### config.mk
export PLATFORM = ihp-sg13g2
export DESIGN_NAME = serial_adder_4bit
export DESIGN_NICKNAME = d
export VERILOG_FILES = /design/src/rtl/serial_adder_4bit.sv
export SDC_FILE = /design/constraint.sdc
export NUM_CORES = 1
export LEC_CHECK = 0
export BUFFER_PORTS_ARGS = -buffer_cell sg13g2_buf_2
export CAP_MARGIN = 20
export CORE_AREA = 22 22 85 88
export CTS_CLUSTER_DIAMETER = 40
export CTS_CLUSTER_SIZE = 6
export DETAILED_ROUTE_END_ITERATION = 8
export DIE_AREA = 0 0 107 110
export PLACE_DENSITY = 0.76
export SETUP_SLACK_MARGIN = 0.5
export SLEW_MARGIN = 15
export SYNTH_ARGS = -nofsm -noshare
export SYNTH_HDL_FRONTEND = slang
export SYNTH_SLANG_ARGS = --single-unit
### constraint.sdc
create_clock -name clk -period 1.05 [get_ports clk]
set_input_delay 0.105 -clock clk [delete_from_list [all_inputs] [get_ports clk]]
set_output_delay 0.105 -clock clk [all_outputs]
set_load 0.02 [all_outputs]
### src/rtl/serial_adder_4bit.sv
// Bit-serial adder: one full-adder slice consumes the operands LSB-first, WIDTH+1 cycles from Start to Done.
// Define SERIAL_ADDER_OVERFLOW_EN to add the registered signed-overflow output.

module serial_adder_4bit #(
    parameter int WIDTH = 4
) (
    input  logic             clk,
    input  logic             rst,
    input  logic             start,
    input  logic [WIDTH-1:0] a,
    input  logic [WIDTH-1:0] b,
    input  logic             carry_in,
    output logic             busy,
    output logic             done,
    output logic [WIDTH-1:0] sum,
    output logic             carry_out
`ifdef SERIAL_ADDER_OVERFLOW_EN
    ,
    output logic             overflow
`endif
);

    localparam int CNT_W = $clog2(WIDTH + 1);

    typedef enum logic [1:0] {
        IDLE,
        RUN,
        DONE
    } state_t;

    state_t           state;
    state_t           state_next;

    logic [WIDTH-1:0] a_sr;
    logic [WIDTH-1:0] b_sr;
    logic             carry_q;
    logic [CNT_W-1:0] cnt;

    logic             capture;
    logic             shift;
    logic             last_bit;

    logic             ha0_sum;
    logic             ha0_carry;
    logic             ha1_sum;
    logic             ha1_carry;
    logic             bit_sum;
    logic             bit_carry;

    // Full-adder slice: two half adders chained, their carries merged by an OR.
    serial_adder_half_adder u_ha0 (
        .x     (a_sr[0]),
        .y     (b_sr[0]),
        .s     (ha0_sum),
        .c     (ha0_carry)
    );

    serial_adder_half_adder u_ha1 (
        .x     (ha0_sum),
        .y     (carry_q),
        .s     (ha1_sum),
        .c     (ha1_carry)
    );

    assign bit_sum   = ha1_sum;
    assign bit_carry = ha0_carry | ha1_carry;

    // The slice is processing the MSB, so this RUN edge completes the operation.
    assign last_bit  = (cnt == CNT_W'(WIDTH - 1));

    // NOTE: sequential state uses non-blocking assignments so every flop samples pre-edge values.
    always_ff @(posedge clk or posedge rst) begin
        if (rst) begin
            state <= IDLE;
        end else begin
            state <= state_next;
        end
    end

    // NOTE: every output of this block gets a default first, so no path can infer a latch.
    always_comb begin
        state_next = state;
        capture    = 1'b0;
        shift      = 1'b0;
        busy       = 1'b0;
        done       = 1'b0;
        unique case (state)
            IDLE: begin
                if (start) begin
                    capture    = 1'b1;
                    state_next = RUN;
                end
            end
            RUN: begin
                busy  = 1'b1;
                shift = 1'b1;
                if (last_bit) begin
                    state_next = DONE;
                end
            end
            DONE: begin
                done       = 1'b1;
                state_next = IDLE;
            end
            default: begin
                state_next = IDLE;
            end
        endcase
    end

    always_ff @(posedge clk or posedge rst) begin
        if (rst) begin
            a_sr      <= '0;
            b_sr      <= '0;
            carry_q   <= 1'b0;
            cnt       <= '0;
            sum       <= '0;
            carry_out <= 1'b0;
`ifdef SERIAL_ADDER_OVERFLOW_EN
            overflow  <= 1'b0;
`endif
        end else if (capture) begin
            a_sr    <= a;
            b_sr    <= b;
            carry_q <= carry_in;
            cnt     <= '0;
            sum     <= '0;
        end else if (shift) begin
            a_sr    <= a_sr >> 1;
            b_sr    <= b_sr >> 1;
            carry_q <= bit_carry;
            sum     <= {bit_sum, sum[WIDTH-1:1]};
            cnt     <= cnt + 1'b1;
            if (last_bit) begin
                carry_out <= bit_carry;
`ifdef SERIAL_ADDER_OVERFLOW_EN
                // Signed overflow: carry into the MSB differs from carry out of it.
                overflow  <= carry_q ^ bit_carry;
`endif
            end
        end
    end

endmodule

module serial_adder_half_adder (
    input  logic x,
    input  logic y,
    output logic s,
    output logic c
);

    assign s = x ^ y;
    assign c = x & y;

endmodule

After elaboration in Yosys (flattened, before gate mapping) --
Index checks and enable logic that the tools add are counted.
Storage, ports and cells: bits in registers 19, bits in latches 0, memory bits (writable) 0, memory bits (read-only) 0, input port bits 12, word-level logic and storage cells 40, memories 0
Cells by class: add/subtract/negate cells 1, multipliers 0, divide/modulo/power cells 0, order comparisons 0, equality and inequality tests 5, shifts and indexed selects 0, mux-type cells 17, bitwise gates (word level) 6, reductions and logical operators 4
Operators with widths (number):
- two-way mux 4 bit | 6
- two-way mux 1 bit | 6
- two-way mux 3 bit | 2
- two-way mux 2 bit | 2
- != test 2 bit (second input constant) | 2
- case mux 2 bit (2 select lines) | 1
- adder 3 x 1 -> 3 bit (second input constant) | 1
- equality test 3 x 2 -> 1 bit (second input constant) | 1
- AND reduction 3 bit | 1
- AND 1 bit | 2
- equality test 2 x 1 -> 1 bit (second input constant) | 1
- equality test 2 bit (second input constant) | 1
- logical NOT 2 bit | 1
- AND reduction 2 bit | 1
- nonzero test 2 bit | 1
- XOR 1 bit | 2
- NOT 1 bit | 1
- bitwise OR 1 bit | 1

Logic depth before layout (Yosys ltp) --
depth in word-level cells 5, mapped depth 4, depth with buffers taken out 4

Modules after synthesis --
A second synthesis with hierarchy kept.
Unflattened totals: cells, all modules 89, area total of the unflattened synthesis 1656.1 µm²
Modules (own cells, without submodules):
- serial_adder_4bit | instances 1, cells an instance 85, area each 1608.9 µm²
- serial_adder_half_adder | instances 2, cells an instance 2, area each 23.6 µm²

Least setup slack after synthesis --
OpenSTA, ideal clock, no wires.
path kind register to register, start reg state[1], end reg carry_q, setup time 0.138 ns, arrival time 0.619 ns, required time 0.912 ns, setup slack 0.293 ns, cell stages (with the launch flop) 5, clock period less this slack 0.757 ns, cell sequence dfrbpq_1 nand2b_1 inv_1 and2_1 a221oi_1
On the way: cells in the longest elaborated chain, start to end 3
Ends and longest elaborated chain:
- start: declaration | RTL line 31 | state_t state;
- start signal: assignment | RTL line 76 | state <= state_next;
- equality test 2 x 1 -> 1 bit
- two-way mux 1 bit
- named net busy | RTL line 13 | output logic busy,
- nonzero test 2 bit (no line)
- end signal: assignment | RTL line 125 | carry_q <= carry_in;
- end signal: assignment | RTL line 131 | carry_q <= bit_carry;
- end: declaration | RTL line 36 | logic carry_q;
The timed path passes the listed nets, and every way through them passes these cells. A chain may end at the register's enable or synchronous reset.

Final worst setup path --
start reg state[1], end reg carry_out
On the way: cells in the longest elaborated chain, start to end 4
Ends and longest elaborated chain:
- logical NOT 2 bit | RTL line 87 | unique case (state)
- two-way mux 1 bit | RTL line 87
- NOT 1 bit (no line)
- AND reduction 3 bit (no line) (*)
- end signal: assignment | RTL line 135 | carry_out <= bit_carry;
- end: declaration | RTL line 16 | output logic carry_out
Mark *: on every way between the ends. The rest lies on a longest branch, timed or not.

==> summary.txt <==
Pwr
  • Sequential Power Share: 53.7%
  • Pwr Total: 2.91 mW
  • PD cells: 1350 nW/um^2
  • VDD IR-drop max: 0.00537 V
  • Clock Power Share: 9.2%
  • Comb power frac: 37.1%
  • Leakage power total: 134 nW
  • Int Pwr: 2.14 mW
  • Switching share of total power: 26.7%
  • Sw Pwr: 0.779 mW

Timing
  • WHS: 123 ps
  • Final setup fails: 0
  • Top achievable clock speed: 1.24 GHz
  • Final Hold Fails: 0
  • Setup TNS: 0 ps
  • Period utilization: 77.1%
  • Worst-margin pin slew: 215 ps
  • Final Slew Violations: 0
  • Max-fanout violation count: 0
  • Relative slew slack: 91.4%
  • Min cycle time layout: 809 ps
  • Clk_skew: 14.8 ps
  • RSZ-0062 raised after global routing: yes

Placed design
  • Final HPWL DP: 2280 um
  • Placed inst area: 1820 um^2
  • Port bufs: 18
  • Routability cong.: 0.457

Detailed routing
  • Vias per cell: 5.90
  • TritonRoute pass-1 iters: 4
  • WL final: 3210 um
  • DR WL/cell: 23.9 um
  • Starting DRT DRC Count: 74
  • Via count: 790
  • Number of remaining DRC errors: 0
  • Antenna-violating nets left: 0
  • DRT Metal2 WL: 1910 um
  • DR WL Metal3: 1190 um
  • DR WL Metal4: 103 um

Floorplan
  • Die Area: 11,800 um^2
  • Core region area: 4040 um^2
  • Starting Density: 40.5%
  • Number of core rows: 17
  • # IOs: 19
  • DIE WIDTH: 107 um
  • Well Taps: 0
  • Die span in y: 110 um

Final layout
  • Final Cell Area: 2160 um^2
  • Final core occ: 53.5%
  • Diode count: 0
  • Final Net Count: 146
  • Syn-to-layout area delta: 32.2%
  • Layout filler cell count: 223
  • Share of cells above drive strength 1: 38.1%

Synth
  • Top cell type's share of synthesized area: 56.9%
  • Synth Flop Type: dfrbpq_1
  • Cells after Synth: 89
  • Ys Warns: 1
  • Top cells by area, synth: dfrbpq_1 (57%), o21ai_1 (11%), a22oi_1 (4.6%)
  • Most frequent cell after synthesis: o21ai_1
  • Seq cells post-synth: 19
  • Sequential area share after synthesis: 56.9%
  • Post-synth top area cell: dfrbpq_1
  • Post-Syn Area: 1640 um^2
  • Synth unique cells: 24
  • Syn Area/Cell: 18.4 um^2
  • Syn_nets: 101
  • Commonest cells in the netlist: o21ai_1 (20), dfrbpq_1 (19), a22oi_1 (7)

Clocking
  • Hold Buf Count CTS: 0
  • Num CTS Buffers: 5
  • Clk sinks: 19
  • CTS tree: built
  • Clock slew seen by the registers of the worst setup and hold paths: 70 ps
  • Worst skew pair latency: 190 ps
  • CTS Buffer Depth: 2
  • # H-tree levels: 2
  • Clk root buf: buf_2

Run
  • MaxCap Viol Count: 0

Run status
  • Status: finished clean

Min path
  • Worst Hold Depth: 3
  • HP Start: b[1]
  • WHS Endpoint: b_sr[1]
  • Worst Hold Class: input pin to flip-flop

Global routing
  • Total congestion overflow: 0
  • First-pass GRT wire length: 4650 um
  • Vias in the first global route: 759
  • Total GRT Usage: 3.76%
  • Antenna violations before repair: 0
  • Pin count of the biggest net entering global routing: 9

Worst setup path
  • Reg-to-Reg End: carry_out
  • Max FO, Critical Path: 5
  • CP arrival: 880 ps
  • Endpoint class of the critical path: flip-flop
  • Startpoint class of the critical path: flip-flop
  • FF-to-FF setup slack: 240 ps
  • Worst reg2reg path startpoint: state[1]
  • Critical Path RT: 1120 ps
  • Crit Path Class: flip-flop to flip-flop
  • FF-to-FF path depth: 3
cells in the final DEF, fill, tap and decap left out:
cell / instances
or2_1: 1
a21oi_1: 1
nor2b_2: 3
and3_1: 1
buf_4: 1
nor2_1: 2
nand2_2: 2
buf_2: 20
nand2_1: 2
buf_8: 8
inv_2: 1
dfrbpq_2: 11
nor4_1: 1
inv_1: 5
inv_4: 1
xor2_1: 1
xnor2_1: 1
dfrbpq_1: 8
buf_1: 19
o21ai_1: 20
nand2b_2: 1
a21o_1: 4
a22oi_1: 7
nor2b_1: 1
a221oi_1: 1
nor3_2: 1
or2_2: 1
and2_1: 4
nor3_1: 1
mux2_1: 3
nor2_2: 1
sequential cells by signal, indices dropped and copies added (netlist names):
| register | cells |
|---|---|
| a_sr | 4 |
| sum | 4 |
| carry_out | 1 |
| carry_q | 1 |
| state | 2 |
| b_sr | 4 |
| cnt | 3 |
cells by family (layout without fill, tap and decap cells):
logic type	Yosys count	count (layout)	share of synthesized area, %
xor gates and xnor gates	2	2	1.77
and+or+nand+nor	22	22	12.6
muxes	3	3	3.33
buffers and inverters	10	55	5.10
AOI/OAI and AO/OA	33	33	20.3
DFF	19	19	56.9
cell type report:
type | instances | area (um^2) | share of cell area, %
Sequential cell | 19 | 951 | 44.0
Clock inverter | 1 | 5.44 | 0.252
Multi-Input combinational cell | 60 | 644 | 29.8
Timing Repair Buffer | 42 | 470 | 21.7
Inverter | 6 | 39.9 | 1.85
Clock buffer | 6 | 52.6 | 2.43
critical path, stage by stage (launching register included):
cell      delay, ps
dfrbpq_2        220
nand2b_2        150
nor3_2          130
mux2_1          190
power by group through the flow:
stage                     Clock [mW]  Combinational (mW)  Sequential [mW]
final                          0.268                1.08             1.56
after global routing           0.304                1.17             1.58
after CTS                      0.274               0.998             1.55
after detailed placement           0               0.720             1.57
after global placement             0               0.713             1.55
after floorplan                    0               0.590             1.56
per-layer routing:
metal | track usage, % | part of all wire, %
Metal2 | 10.3 | 60
Metal3 | 5.25 | 37
Metal4 | 0 | 3.2
Metal5 | 0 | 0
how the worst max path moves through the flow:
stage | from | endpoint | slack, ps | cells after the start
finish | state[1] | carry_out | 240 | 3
global placement | state[0] | carry_out | 260 | 3
detailed placement | state[1] | carry_q | 240 | 3
floorplan | state[0] | sum[1] | 320 | 4
CTS | state[1] | busy | 240 | 3
global route | state[1] | busy | 220 | 3
per-stage QoR:
step | instances | setup slack [ps]
2_1_floorplan | 89 | 317
3_3_place_gp | 110 | 264
3_5_place_dp | 110 | 241
4_1_cts | 129 | 242
5_1_grt | 134 | 222
6_report | 134 | 241
what timing repair did:
action | 4_1_cts | 5_1_grt
pin swaps | 8 | 3
setup endpoints to repair | 26 | 26
resized for setup | 18 | 9
setup buffers | 12 | 5
No activity file was read; power rests on OpenSTA's default activity.
